$ cat config.mk
export PLATFORM = ihp-sg13g2
export DESIGN_NAME = cordic_rot_sched
export DESIGN_NICKNAME = d
export VERILOG_FILES = /design/src/rtl/cordic_pkg.sv /design/src/rtl/cordic_quad_prerot.sv /design/src/rtl/cordic_rot_sched.sv
export SDC_FILE = /design/constraint.sdc
export NUM_CORES = 1
export LEC_CHECK = 0
export ABC_AREA = 0
export BUFFER_PORTS_ARGS = -buffer_cell sg13g2_buf_2
export CORE_MARGIN = 30
export CORE_UTILIZATION = 53
export CTS_CLUSTER_DIAMETER = 200
export DETAILED_ROUTE_END_ITERATION = 16
export PLACE_DENSITY = 0.83
export SYNTH_ARGS = -nofsm -noshare
export SYNTH_HDL_FRONTEND = slang
export SYNTH_SLANG_ARGS = --single-unit
$ cat constraint.sdc
create_clock -name clock -period 5.7 [get_ports clock]
set_input_delay 1.14 -clock clock [delete_from_list [all_inputs] [get_ports clock]]
set_output_delay 1.14 -clock clock [all_outputs]
set_load 0.05 [all_outputs]
$ cat src/rtl/cordic_pkg.sv
// Shared definitions for the rotational CORDIC scheduler: Q14.14 word type,
// angle constants, scheduler FSM states and the 1/K gain-compensation helper.
// No ports (package).
package cordic_pkg;

  localparam int unsigned WordLength  = 28;
  localparam int unsigned N           = 32;
  // Engine start-sample to valid XN/YN/ThetaN.
  localparam int unsigned ENG_LATENCY = N + 2;

  typedef logic signed [WordLength-1:0] q14_t;

  localparam q14_t PI_Q       = 28'sd51472;
  localparam q14_t HALF_PI_Q  = 28'sd25736;
  localparam q14_t INV_GAIN_Q = 28'sd9949;

  typedef enum logic [1:0] {IDLE, ISSUE, WAIT, RESP} state_e;

  // Multiply by 1/K in Q14.14: full 56-bit signed product, arithmetic shift by
  // the fraction width, truncate back to a word.
  function automatic logic [WordLength-1:0] q14_scale(input logic [WordLength-1:0] v);
    logic signed [2*WordLength-1:0] a;
    logic signed [2*WordLength-1:0] b;
    logic signed [2*WordLength-1:0] p;
    a = {{WordLength{v[WordLength-1]}}, v};
    b = {{WordLength{1'b0}}, INV_GAIN_Q};
    p = a * b;
    return WordLength'(p >>> 14);
  endfunction

endpackage

$ cat src/rtl/cordic_quad_prerot.sv
// Quadrant pre-rotation: folds |theta| > pi/2 into the engine convergence range
// by rotating the vector by pi (negate x and y) and offsetting theta by pi.
// Ports:
//   x, y, theta             - Q14.14 input vector and angle
//   x_rot, y_rot, theta_rot - folded vector and angle
// Negating -2^27 wraps to itself; inputs are expected well inside the range.
module cordic_quad_prerot
  import cordic_pkg::*;
(
  input  logic [WordLength-1:0] x,
  input  logic [WordLength-1:0] y,
  input  logic [WordLength-1:0] theta,
  output logic [WordLength-1:0] x_rot,
  output logic [WordLength-1:0] y_rot,
  output logic [WordLength-1:0] theta_rot
);

  q14_t th_s;

  always_comb begin
    th_s      = theta;
    x_rot     = x;
    y_rot     = y;
    theta_rot = theta;
    if (th_s > HALF_PI_Q) begin
      x_rot     = -x;
      y_rot     = -y;
      theta_rot = th_s - PI_Q;
    end else if (th_s < -HALF_PI_Q) begin
      x_rot     = -x;
      y_rot     = -y;
      theta_rot = th_s + PI_Q;
    end
  end

endmodule

$ cat src/rtl/cordic_rot_sched.sv
// Two-requester scheduler for one shared iterative rotational CORDIC engine.
// Round-robin grant, quadrant pre-rotation, one-cycle engine start, fixed
// latency wait, then the result is held on a backpressured response channel.
// Ports:
//   clock, Reset                  - clock, synchronous active-high reset
//   req_valid/req_ready           - per-requester handshake (bit r = requester r)
//   req_x/req_y/req_theta         - packed operands, requester r at [r*W +: W]
//   resp_valid/resp_ready/resp_id - response handshake and requester tag
//   resp_x/resp_y/resp_theta      - rotated vector and residual angle
//   eng_start, eng_x0/y0/theta0   - engine start pulse and operands
//   eng_xn/eng_yn/eng_thetan      - engine results
// Build option CORDIC_GAIN_COMP_EN: scale resp_x/resp_y by 1/K at capture,
// which costs one extra cycle before resp_valid.
module cordic_rot_sched
  import cordic_pkg::*;
(
  input  logic                    clock,
  input  logic                    Reset,
  input  logic [1:0]              req_valid,
  output logic [1:0]              req_ready,
  input  logic [2*WordLength-1:0] req_x,
  input  logic [2*WordLength-1:0] req_y,
  input  logic [2*WordLength-1:0] req_theta,
  output logic                    resp_valid,
  input  logic                    resp_ready,
  output logic                    resp_id,
  output logic [WordLength-1:0]   resp_x,
  output logic [WordLength-1:0]   resp_y,
  output logic [WordLength-1:0]   resp_theta,
  output logic                    eng_start,
  output logic [WordLength-1:0]   eng_x0,
  output logic [WordLength-1:0]   eng_y0,
  output logic [WordLength-1:0]   eng_theta0,
  input  logic [WordLength-1:0]   eng_xn,
  input  logic [WordLength-1:0]   eng_yn,
  input  logic [WordLength-1:0]   eng_thetan
);

  localparam int unsigned     CntW    = $clog2(ENG_LATENCY);
  localparam logic [CntW-1:0] CntLoad = CntW'(ENG_LATENCY - 1);

  state_e                state_q, state_d;
  logic                  ptr_q;
  logic                  id_q;
  logic [CntW-1:0]       cnt_q;
  logic                  any_req;
  logic                  gnt_id;
  logic                  wait_done;
  logic [WordLength-1:0] sel_x, sel_y, sel_theta;
  logic [WordLength-1:0] pr_x, pr_y, pr_theta;

`ifdef CORDIC_GAIN_COMP_EN
  logic                  pipe_q;
  logic [WordLength-1:0] raw_x_q, raw_y_q, raw_t_q;
  assign wait_done = pipe_q;
`else
  assign wait_done = (cnt_q == '0);
`endif

  // Pointer only matters on a tie; a lone request always wins.
  always_comb begin
    any_req   = |req_valid;
    gnt_id    = (req_valid == 2'b11) ? ptr_q : req_valid[1];
    sel_x     = gnt_id ? req_x[2*WordLength-1:WordLength]     : req_x[WordLength-1:0];
    sel_y     = gnt_id ? req_y[2*WordLength-1:WordLength]     : req_y[WordLength-1:0];
    sel_theta = gnt_id ? req_theta[2*WordLength-1:WordLength] : req_theta[WordLength-1:0];
  end

  cordic_quad_prerot u_prerot (
    .x         (sel_x),
    .y         (sel_y),
    .theta     (sel_theta),
    .x_rot     (pr_x),
    .y_rot     (pr_y),
    .theta_rot (pr_theta)
  );

  // State register.
  always_ff @(posedge clock) begin
    if (Reset) state_q <= IDLE;
    else       state_q <= state_d;
  end

  // Next-state logic.
  always_comb begin
    state_d = state_q;
    unique case (state_q)
      IDLE:    if (any_req) state_d = ISSUE;
      ISSUE:   state_d = WAIT;
      WAIT:    if (wait_done) state_d = RESP;
      RESP:    if (resp_ready) state_d = IDLE;
      default: state_d = IDLE;
    endcase
  end

  // Moore/Mealy outputs.
  always_comb begin
    req_ready = 2'b00;
    eng_start = 1'b0;
    if (state_q == IDLE && any_req) req_ready[gnt_id] = 1'b1;
    if (state_q == ISSUE) eng_start = 1'b1;
  end

  // Datapath: operand capture, wait counter, result capture.
  always_ff @(posedge clock) begin
    if (Reset) begin
      ptr_q      <= 1'b0;
      id_q       <= 1'b0;
      cnt_q      <= '0;
      eng_x0     <= '0;
      eng_y0     <= '0;
      eng_theta0 <= '0;
      resp_valid <= 1'b0;
      resp_id    <= 1'b0;
      resp_x     <= '0;
      resp_y     <= '0;
      resp_theta <= '0;
`ifdef CORDIC_GAIN_COMP_EN
      pipe_q     <= 1'b0;
      raw_x_q    <= '0;
      raw_y_q    <= '0;
      raw_t_q    <= '0;
`endif
    end else begin
      unique case (state_q)
        IDLE: begin
          if (any_req) begin
            eng_x0     <= pr_x;
            eng_y0     <= pr_y;
            eng_theta0 <= pr_theta;
            id_q       <= gnt_id;
            ptr_q      <= ~gnt_id;
          end
        end
        ISSUE: cnt_q <= CntLoad;
        WAIT: begin
          if (cnt_q != '0) begin
            cnt_q <= cnt_q - 1'b1;
`ifdef CORDIC_GAIN_COMP_EN
          end else if (!pipe_q) begin
            raw_x_q <= eng_xn;
            raw_y_q <= eng_yn;
            raw_t_q <= eng_thetan;
            pipe_q  <= 1'b1;
          end else begin
            pipe_q     <= 1'b0;
            resp_x     <= q14_scale(raw_x_q);
            resp_y     <= q14_scale(raw_y_q);
            resp_theta <= raw_t_q;
            resp_id    <= id_q;
            resp_valid <= 1'b1;
          end
`else
          end else begin
            resp_x     <= eng_xn;
            resp_y     <= eng_yn;
            resp_theta <= eng_thetan;
            resp_id    <= id_q;
            resp_valid <= 1'b1;
          end
`endif
        end
        RESP: if (resp_ready) resp_valid <= 1'b0;
        default: ;
      endcase
    end
  end

endmodule

==> parameters.txt, run 1 <==
Parameter                              Value

Outcome
  Run status    finished, violations left
  Violations in the final reports    max-fanout violations

Timing
  Share of the cycle needed by the critical path after routing    slightly below 60%
  Worst Setup Slack, final    roughly 2.3 ns
  Setup violations, final    0
  Slew at the pin with the worst max-slew slack    0.520 ns
  Total negative slack for setup checks    0 ns
  Minimum clock period    3.37 ns
  Achievable frequency    297 MHz
  Final count of hold timing violations    0
  Fin. max-slew vios    0
  Worst hold slack    between 0.2 and 0.3 ns
  RSZ-0062 raised after global routing    no
  Max_slew headroom    between 70% and 80%
  Max Clock Skew    about 0.021 ns
  Pins over their fanout limit    1

Layout
  Nets    around 2300
  Fill count    roughly 1900
  Antenna diode count    0
  Share of cells above drive strength 1    a little under a quarter
  Area added between synthesis and finish    31.2%

Detailed routing
  Via total after detailed routing    12900
  Metal3 wirelength from detailed routing    between 30000 and 40000 um
  Routed wire length per instance    roughly 32 um
  Number of DRC violations after detailed-routing iteration 0    between 1000 and 1500
  Total iterations of the first detailed-routing run    5
  Total Routed Length    ~67000 um
  Metal2 wire length    between 30000 and 40000 um
  Drt via density    6.16
  Length of routed Metal4 wiring    about 4300 um
  Remaining routing DRC violations    0
  Antenna-violating nets left    0

CTS
  TritonCTS clock tree    done
  # resized after CTS    0
  Maximum buffer depth of the clock tree    3
  Num Clock Sinks    180
  Hold Buf Count CTS    0
  CTS H-tree lvls    5
  Post-CTS clock slew at the launch and capture registers of the worst setup and hold paths    approximately 0.030 ns
  Post-CTS Repair Setup Buffers    0
  Clock insertion delay at the later pin of the skew report    roughly 0.38 ns
  Number of clock buffers inserted by TritonCTS    49
  Master cell of the clock root buffer    buf_8

Worst setup path
  Critical path start-end classification    primary input to output pin
  Top Family by Delay on Critical Path    buffers and inverters
  Highest-delay cell along the critical path    nor2_1
  Arrival time of the worst setup path    between 2 and 2.5 ns
  Series of cell instances along the critical path    buf_2, buf_1, buf_1, nand2_2, nor2_1, buf_2
  Capturing element type of the critical path    output pin
  Crit path launch type    primary input
  Maximum fanout along the worst path    7
  CP max stage delay    0.25 ns
  Buffer and inverter count on the worst path    4
  Required @ worst endpoint    between 4 and 5 ns

Flow run
  Max-capacitance violation count    0

GRT
  Final global-route overflow total    0
  Initial antenna violation count    0
  Wire length of the first global-routing pass    95200 um
  Via count of the first global-routing pass    12500
  Total routing usage reported by global routing    roughly 13%
  Pin count of the biggest net entering global routing    17

Die
  Height of the chip    roughly 260 um
  Tap cells    0
  Effective utilization at floorplan    53.8%
  Core outline area    approximately 39000 um2
  Top-Level Pins    430
  Die outline area    about 67000 um2
  Width of the die    between 200 and 300 um
  Number of rows created at floorplan    between 50 and 60

Power and ir drop
  P_leak    892 nW
  Cell Pwr Density    approximately 150 nW/um2
  Maximum vdd drop    around 3.6 mV

Yosys
  FF+latch count, synth    between 150 and 200
  Sequential area share after synthesis    approximately two fifths
  Cell count after synthesis    roughly 1400
  Post-synthesis average cell area    14.9 um2
  Unique masters post-synth    39
  Netlist area before placement    around 21000 um2
  Yosys synthesis warning count    1

Place
  Global placer's final weighted congestion    0.651
  Placement Setup Slack    2.02 ns
  IO Port Bufs    roughly 430
  Estimated wirelength of the detail-placed design    55900 um

Min path
  Hold crit path type    flop to flop
-- power by group --
| group | internal, mW | switching [mW] |
|---|---|---|
| sequential | 1.90 | 0.0513 |
| clock | 0.840 | 0.432 |
| combinational | 0.288 | 0.612 |
-- synth_stat cells --
library cell | number | area (um2)
nand2_1 | 276 | 2000
dfrbpq_1 | 180 | 8820
a21oi_1 | 149 | 1350
o21ai_1 | 105 | 953
mux2_1 | 80 | 1450
nor3_1 | 80 | 726
nor2_1 | 78 | 566
buf_1 | 77 | 559
nand3_1 | 42 | 381
xnor2_1 | 42 | 610
buf_2 | 25 | 227
nor4_1 | 23 | 250
a221oi_1 | 22 | 319
and2_1 | 22 | 200
xor2_1 | 21 | 305
a21o_1 | 19 | 241
and3_1 | 18 | 229
nand4_1 | 18 | 196
a22oi_1 | 17 | 184
inv_1 | 15 | 81.6
or2_1 | 14 | 127
nand2b_1 | 12 | 109
nor2b_1 | 12 | 109
buf_4 | 10 | 145
or3_1 | 10 | 127
nand3b_1 | 9 | 114
and4_1 | 7 | 102
or4_1 | 7 | 102
buf_8 | 6 | 142
nor4_2 | 4 | 87.1
a21oi_2 | 3 | 43.5
nor3_2 | 2 | 32.7
buf_16 | 1 | 45.4
inv_8 | 1 | 18.1
nand2_2 | 1 | 10.9
nand2b_2 | 1 | 14.5
nor2_2 | 1 | 10.9
nor2b_2 | 1 | 12.7
tiehi | 1 | 7.26
-- metal layers --
| layer | part of all wire [%] | global-route usage [%] | vias up |
|---|---|---|---|
| Metal2 | 47 | 30.1 | 6021 |
| Metal3 | 47 | 20.7 | 616 |
| Metal5 | 0.36 | 0.0832 | - |
| Metal1 | - | - | 6213 |
| Metal4 | 6.5 | 0.678 | 22 |
-- final timing paths --
| path | endpoint | startpoint | cells past startpoint | slack (ns) |
|---|---|---|---|---|
| hold / removal | eng_theta0[4] | eng_theta0[4] | 2 | 0.29 |
| setup reg to reg | eng_x0[18] | ptr_q | 13 | 3.03 |
| setup / recovery | req_ready[1] | req_valid[1] | 6 | 2.33 |
| hold reg to reg | eng_theta0[4] | eng_theta0[4] | 2 | 0.29 |
-- worst reg2reg max path, stage by stage, from the launching register on --
cell and delay, ns:
dfrbpq_1 0.21, nor2b_2 0.05, nor2_2 0.13, buf_1 0.23, buf_1 0.22, buf_1 0.26
buf_1 0.25, buf_1 0.25, mux2_1 0.23, nand3b_1 0.15, nor4_2 0.20, a221oi_1 0.14
xnor2_1 0.13, o21ai_1 0.08
-- state kept, by name (all words and copies together), names as in the netlist, 2 cells and up --
register / cells
resp_x: 28
cnt_q: 6
state_q: 2
resp_theta: 28
eng_theta0: 28
resp_y: 28
eng_y0: 28
eng_x0: 28
-- cell usage in the layout, fill, tap and decap left out, types with 19 or more instances in the layout --
cell and instances:
a21oi_1 149, buf_8 33, nor4_1 23, a221oi_1 22
buf_2 429, inv_1 27, nor2_1 78, and2_1 22
nand3_1 42, tiehi 180, a21o_1 19, xor2_1 21
o21ai_1 105, buf_1 127, nor3_1 80, xnor2_1 42
dfrbpq_1 180, mux2_1 80, nand2_1 276
-- through the flow --
step / instances / util (%) / total power [mW] / area [um2]
after floorplan: 1591 / - / 2.54 / 22300
after global placement: 2028 / 66.6 / 2.84 / 26000
after detailed placement: 2028 / 66.6 / 2.85 / 26000
after CTS: 2089 / 70.6 / 4.12 / 27600
after global routing: 2089 / 70.6 / 4.26 / 27600
final: 2089 / 70.6 / 4.12 / 27600
-- cells by family after synthesis --
logic type	synth area share [%]
multiplexers	6.91
AND/OR/NAND/NOR	26.2
XOR/XNOR	4.35
AO/OA/AOI/OAI	14.7
flip-flops	42.0
buffers and inverters	5.79
other	0.0345
-- final cells by class --
cell class | instances | area (um2) | area share, %
clock buffer | 49 | 1500 | 5.45
multi-input combinational | 1096 | 11000 | 39.8
inverter | 16 | 99.8 | 0.362
timing repair buffer | 556 | 4810 | 17.5
clock inverter | 12 | 65.3 | 0.237
sequential | 180 | 8820 | 32.0
tie | 180 | 1310 | 4.74
Power figures use the tool's default switching activity.
==> run 2: changes to the inputs <==
Settings changed: ABC_AREA 0 to 1, CORE_UTILIZATION 53 to 52.
Clock period 5.7 ns to 3.2 ns, I/O delays scaled along.
==> run 2 against run 1 <==
Net effect: the flow still finishes with violations (max-fanout violations); sequential cell count is the same; final cell count shrank 2.2%; register-to-register slack lost 2.6 ns; sequential power grew 110%; synthesized area shrank 8.9%; critical path type is now primary input to flop; critical endpoint is now eng_x0[27]; largest power group unchanged.
==> parameters.txt, run 2 <==
Parameter                              Value

Flow run
  Max-capacitance violation count    0

Timing
  Minimum clock period    about 2.9 ns
  Achievable frequency    between 300 and 400 MHz
  Final count of hold timing violations    0
  Setup violations, final    0
  Max Clock Skew    roughly 0.018 ns
  RSZ-0062 raised after global routing    no
  Fin. max-slew vios    0
  Worst Setup Slack, final    about 0.35 ns
  Total negative slack for setup checks    0 ns
  Pins over their fanout limit    1
  Slew at the pin with the worst max-slew slack    ~0.35 ns
  Max_slew headroom    86.0%
  Share of the cycle needed by the critical path after routing    about nine tenths
  Worst hold slack    ~0.28 ns

Layout
  Area added between synthesis and finish    35.5%
  Most common library cell in the layout ignoring fill and taps    buf_2
  Share of cells above drive strength 1    between 20% and 30%
  Multi-input gate area in the final layout    between 8000 and 9000 um2
  Antenna diode count    0
  Area used by sequential logic in the layout    between 8000 and 9000 um2
  Fill count    1747
  Most frequent cells in the layout    435 x buf_2, 263 x o21ai_1, 204 x a21oi_1, 180 x dfrbpq_1, 180 x tiehi
  Nets    ~2300

Yosys
  Netlist area before placement    approximately 19000 um2
  Largest cells by area after synthesis    dfrbpq_1 46%, o21ai_1 12%, a21oi_1 9.7%, inv_1 4.6%, nand2b_1 3.6%
  Fraction of synthesized cell area taken by the top area cell type    a little under half
  Top-count cell post-synth    o21ai_1
  FF+latch count, synth    180
  Sequential area share after synthesis    46.1%
  Post-synthesis average cell area    about 14 um2
  Synth area leader    dfrbpq_1
  Prevailing post-synth register cell    dfrbpq_1
  Unique masters post-synth    32
  Yosys synthesis warning count    1
  Synth cell count leaders    263 x o21ai_1, 204 x a21oi_1, 180 x dfrbpq_1
  Cell count after synthesis    about 1300

GRT
  Initial antenna violation count    0
  Total routing usage reported by global routing    between 10% and 20%
  Via count of the first global-routing pass    between 10000 and 15000
  Pin count of the biggest net entering global routing    17
  Wire length of the first global-routing pass    between 80000 and 90000 um
  Final global-route overflow total    0

Die
  Height of the chip    252 um
  Effective utilization at floorplan    a little over half
  Die outline area    63400 um2
  Number of rows created at floorplan    50
  Tap cells    0
  Width of the die    252 um
  Core outline area    36200 um2
  Top-Level Pins    430

Place
  Estimated wirelength of the detail-placed design    48200 um
  Placement Setup Slack    a little under 0.07 ns
  IO Port Bufs    around 430
  Global placer's final weighted congestion    0.655

Min path
  Hold path endpoint    resp_x[24]
  Worst min-delay path startpoint    resp_x[24]
  Hold crit path type    flop to flop
  Hold path cells    2

Worst setup path
  Register-to-register path setup slack    approximately 0.45 ns
  Crit path launch type    primary input
  FF-to-FF End    eng_x0[27]
  Highest-delay cell along the critical path    o21ai_1
  Reg-to-reg critical path startpoint    ptr_q
  CP max stage delay    about 0.22 ns
  Capturing element type of the critical path    flop
  Buffer and inverter count on the worst path    5
  Reg2Reg Depth    18
  Series of cell instances along the critical path    buf_2, nand2_2, nand2_2, buf_1, buf_8, buf_1, buf_1, o21ai_1, nand4_1, nor3_2, nand4_1, nor3_2, nand4_1, nand2_2, nand2_1, nand2_1, nor2b_1, nor2b_1
  Critical path start-end classification    primary input to flop
  Arrival time of the worst setup path    3.11 ns
  Required @ worst endpoint    3.46 ns
  Top Family by Delay on Critical Path    simple AND/OR/NAND/NOR gates
  Maximum fanout along the worst path    8

Detailed routing
  Antenna-violating nets left    0
  Total Routed Length    57600 um
  Number of DRC violations after detailed-routing iteration 0    around 700
  Routed wire length per instance    28.2 um
  Total iterations of the first detailed-routing run    4
  Drt via density    approximately 5.5
  Via total after detailed routing    11300
  Remaining routing DRC violations    0

Outcome
  Run status    finished, violations left
  Violations in the final reports    max-fanout violations

Power and ir drop
  Cell Pwr Density    between 300 and 400 nW/um2
  Fraction of power spent switching nets    around 33%
  Maximum vdd drop    a little under 10 mV
  Internal Power    between 6 and 7 mW
  Proportion of power drawn by the clock network    between 20% and 30%
  Part of the total power dissipated in sequential elements    44.1%
  Gate power share    between 30% and 40%
  P_leak    812 nW
  Net switching component of the power    2.97 mW
  Sum of internal, switching and leakage power    roughly 9.1 mW

CTS
  # resized after CTS    0
  Hold Buf Count CTS    0
  Num Clock Sinks    180
  Clock insertion delay at the later pin of the skew report    around 0.38 ns
  TritonCTS clock tree    done
  CTS H-tree lvls    5
  Master cell of the clock root buffer    buf_8
  Post-CTS Repair Setup Buffers    0
  Number of clock buffers inserted by TritonCTS    49
  Maximum buffer depth of the clock tree    3
  Post-CTS clock slew at the launch and capture registers of the worst setup and hold paths    ~0.030 ns
[run 2: worst max-delay path by stage]
stage                 startpoint           end  cells after the start
floorplan           req_valid[0]  req_ready[0]                     13
global placement    req_valid[0]    eng_x0[26]                     18
detailed placement  req_valid[0]    eng_x0[25]                     17
CTS                 req_valid[0]    eng_x0[27]                     18
global route        req_valid[0]    eng_x0[21]                     19
finish              req_valid[0]    eng_x0[27]                     18
[run 2: power groups by stage]
stage          logic [mW]  clock network [mW]  registers [mW]
2_1_floorplan        1.01                   0            4.87
5_1_grt              3.03                2.36            4.05
3_3_place_gp         2.76                   0            4.02
4_1_cts              2.83                2.25            4.01
3_5_place_dp         2.81                   0            4.04
6_report             2.84                2.24            4.01
[run 2: worst min-delay path, stage by stage, from the launching register on]
cell and delay (ns):
dfrbpq_1 0.17, inv_1 0.03, a21oi_1 0.05
[run 2: area by class of cell]
class | count | area share, %
multi-input cells | 897 | 32.5
inverters | 166 | 3.55
flip-flops and latches | 180 | 34.0
clock inverters | 12 | 0.252
repair buffers | 560 | 18.9
tie cells | 180 | 5.03
clock buffers | 49 | 5.80
[run 2: kinds of logic after synthesis]
logic type / synth area share [%]
simple gates: 16.9
buf+inv: 9.90
flops: 46.1
other cells: 0.0379
xor+xnor: 4.62
compound gates: 22.4
[run 2: stage by stage]
| stage | util [%] | instance area, um2 | cells |
|---|---|---|---|
| after CTS | 71.7 | 25900 | 2044 |
| after global placement | 67.4 | 24400 | 1983 |
| after global routing | 71.7 | 25900 | 2044 |
| final | 71.7 | 25900 | 2044 |
| after floorplan | - | 20400 | 1514 |
| after detailed placement | 67.4 | 24400 | 1983 |
[run 2: layer usage]
layer / share of wire (%) / GRT usage, % / vias up / wire (um)
Metal3: 49 / 20.0 / 333 / 28000
Metal1: - / - / 5777 / -
Metal4: 4.0 / 0.291 / 13 / 2320
Metal5: 0.14 / 0 / - / 82
Metal2: 47 / 26.4 / 5127 / 27200
==> run 3: changes to the inputs <==
--- a/config.mk
+++ b/config.mk
@@ -10,6 +10,5 @@
 export CORE_MARGIN = 30
-export CORE_UTILIZATION = 52
+export CORE_UTILIZATION = 35
 export CTS_CLUSTER_DIAMETER = 200
 export DETAILED_ROUTE_END_ITERATION = 16
-export PLACE_DENSITY = 0.83
 export SYNTH_ARGS = -nofsm -noshare
--- a/constraint.sdc
+++ b/constraint.sdc
@@ -3,2 +3,2 @@
 set_output_delay 0.64 -clock clock [all_outputs]
-set_load 0.05 [all_outputs]
+set_load 0.005 [all_outputs]
==> run 3 against run 2 <==
Net effect: the run still ends with max-fanout violations unresolved; sequential power hardly changed; utilization is 23 points lower; routed wire length is 3.6% higher; final cell count is 0.15% higher; design area hardly changed; worst setup slack better by 0.13 ns; critical path type unchanged.
==> parameters.txt, run 3 (synthesis results as in run 2) <==
Parameter                              Value

Outcome
  Run status    finished, violations left
  Violations in the final reports    max-fanout violations

Timing
  Achievable frequency    ~370 MHz
  Final count of hold timing violations    0
  Total negative slack for setup checks    0 ns
  Fin. max-slew vios    0
  Minimum clock period    roughly 2.7 ns
  Slew at the pin with the worst max-slew slack    just under 0.4 ns
  Share of the cycle needed by the critical path after routing    a little under nine tenths
  Max_slew headroom    a little over four fifths
  RSZ-0062 raised after global routing    no
  Worst Setup Slack, final    around 0.47 ns
  Max Clock Skew    0.0202 ns
  Setup violations, final    0
  Pins over their fanout limit    1

Flow run
  Max-capacitance violation count    0

CTS
  # resized after CTS    0
  Master cell of the clock root buffer    buf_8
  Hold Buf Count CTS    0
  Clock insertion delay at the later pin of the skew report    ~0.38 ns
  TritonCTS clock tree    done
  Post-CTS clock slew at the launch and capture registers of the worst setup and hold paths    roughly 0.030 ns
  Post-CTS Repair Setup Buffers    0
  Maximum buffer depth of the clock tree    3
  CTS H-tree lvls    5
  Num Clock Sinks    180
  Number of clock buffers inserted by TritonCTS    49

Worst setup path
  Setup crit start    req_valid[0]
  Crit path launch type    primary input
  Top Family by Delay on Critical Path    simple AND/OR/NAND/NOR gates
  Critical path start-end classification    primary input to flop
  Reg-to-reg critical path startpoint    ptr_q
  Maximum fanout along the worst path    8
  Arrival time of the worst setup path    slightly below 3 ns
  Buffer and inverter count on the worst path    4
  Capturing element type of the critical path    flop
  Reg2Reg Depth    19
  CP max stage delay    approximately 0.24 ns
  Highest-delay cell along the critical path    nand4_1
  Worst path depth    19
  Series of cell instances along the critical path    buf_2, nand2_2, nand2_2, buf_1, buf_1, buf_1, nand2b_1, o21ai_1, nand4_1, nor3_2, nand4_1, nor3_2, nand2_2, nor2b_2, nand2_1, nand3_1, nand2_1, nor2_1, nor2_1
  Required @ worst endpoint    between 3 and 4 ns

Die
  Number of rows created at floorplan    61
  Tap cells    0
  Die outline area    roughly 86000 um2
  Height of the chip    slightly below 300 um
  Width of the die    between 200 and 300 um
  Core outline area    53800 um2
  Effective utilization at floorplan    approximately 36%
  Top-Level Pins    between 400 and 500

Place
  Global placer's final weighted congestion    around 0.63
  Placement Setup Slack    slightly above 0.1 ns
  Count of placed standard cells including taps    1986
  IO Port Bufs    429
  Estimated wirelength of the detail-placed design    about 50000 um

GRT
  Via count of the first global-routing pass    between 10000 and 15000
  Wire length of the first global-routing pass    83500 um
  Final global-route overflow total    0
  Total routing usage reported by global routing    roughly 8.7%
  Pin count of the biggest net entering global routing    17
  Initial antenna violation count    0

Layout
  Most frequent cells in the layout    446 x buf_2, 263 x o21ai_1, 204 x a21oi_1, 180 x dfrbpq_1, 180 x tiehi
  Share of cells above drive strength 1    26.8%
  Antenna diode count    0
  Most common library cell in the layout ignoring fill and taps    buf_2
  Area added between synthesis and finish    35.5%
  Nets    2294
  Count of placed standard cells in the final layout, fillers left out    roughly 2000
  Fill count    roughly 3300

Power and ir drop
  Maximum vdd drop    3.09 mV
  P_leak    ~1900 nW
  Cell Pwr Density    around 320 nW/um2
  Sum of internal, switching and leakage power    between 8 and 9 mW
  Proportion of power drawn by the clock network    between 20 and 30%
  Fraction of power spent switching nets    between 20% and 30%
  Gate power share    roughly a quarter
  Part of the total power dissipated in sequential elements    between 40% and 50%
  Internal Power    just over 6 mW
  Net switching component of the power    2.12 mW

Detailed routing
  Number of DRC violations after detailed-routing iteration 0    between 500 and 600
  Antenna-violating nets left    0
  Drt via density    5.40
  Total Routed Length    59700 um
  Remaining routing DRC violations    0
  Routed wire length per instance    a little under 30 um
  Total iterations of the first detailed-routing run    4
  Via total after detailed routing    11000

Min path
  Hold path cells    2
  Worst min-delay path startpoint    resp_x[9]
  Hold crit path type    flop to flop
## run 3: changes by cell type in the layout (fill, tap and decap cells not counted)
cell	previous run	this run
buf_2	435	446
buf_1	120	116
buf_4	3	0
buf_8	35	34
## run 3: worst paths after layout
check / endpoint / slack, ns
setup / recovery: eng_y0[21] / 0.47
hold / removal: resp_x[9] / 0.28
setup reg to reg: eng_y0[21] / 0.60
hold reg to reg: resp_x[9] / 0.28
## run 3: power by group through the flow
| stage | clock (mW) | sequential, mW | combinational (mW) |
|---|---|---|---|
| 4_1_cts | 2.31 | 4.02 | 1.95 |
| 3_3_place_gp | 0 | 4.03 | 1.92 |
| 2_1_floorplan | 0 | 4.02 | 0.997 |
| 6_report | 2.28 | 4.02 | 1.93 |
| 3_5_place_dp | 0 | 4.05 | 1.94 |
| 5_1_grt | 2.41 | 4.06 | 2.15 |
## run 3: per-stage QoR
| stage | utilization [%] | area [um2] | hold slack, ns |
|---|---|---|---|
| floorplan | - | 20400 | 0.273 |
| global placement | 45.3 | 24400 | 0.273 |
| detailed placement | 45.3 | 24400 | 0.278 |
| CTS | 48.2 | 26000 | 0.286 |
| global route | 48.2 | 26000 | 0.297 |
| finish | 48.2 | 26000 | 0.283 |
## run 3: cell type report
type	count	area [um2]	area share, %
Clock buffer	49	1500	5.80
Inverter	166	922	3.55
Sequential cell	180	8820	34.0
Multi-Input combinational cell	897	8430	32.5
Timing Repair Buffer	563	4910	18.9
Tie cell	180	1310	5.03
Clock inverter	12	65.3	0.252
## run 3: worst reg2reg max path, stage delays in order, from the launching register on
cell and delay (ns):
dfrbpq_1 0.20, inv_4 0.03, nand2_2 0.10, nand2_2 0.06
buf_1 0.19, buf_1 0.18, buf_1 0.18, nand2b_1 0.09
o21ai_1 0.12, nand4_1 0.24, nor3_2 0.15, nand4_1 0.19
nor3_2 0.23, nand2_2 0.10, nor2b_2 0.10, nand2_1 0.09
nand3_1 0.05, nand2_1 0.05, nor2_1 0.09, nor2_1 0.05
## run 3: routing by layer
metal	GRT usage (%)	routed length (um)	vias up
Metal1	-	-	5780
Metal5	0	49	-
Metal4	0	1390	2
Metal2	19.1	28000	5033
Metal3	15.9	30200	230
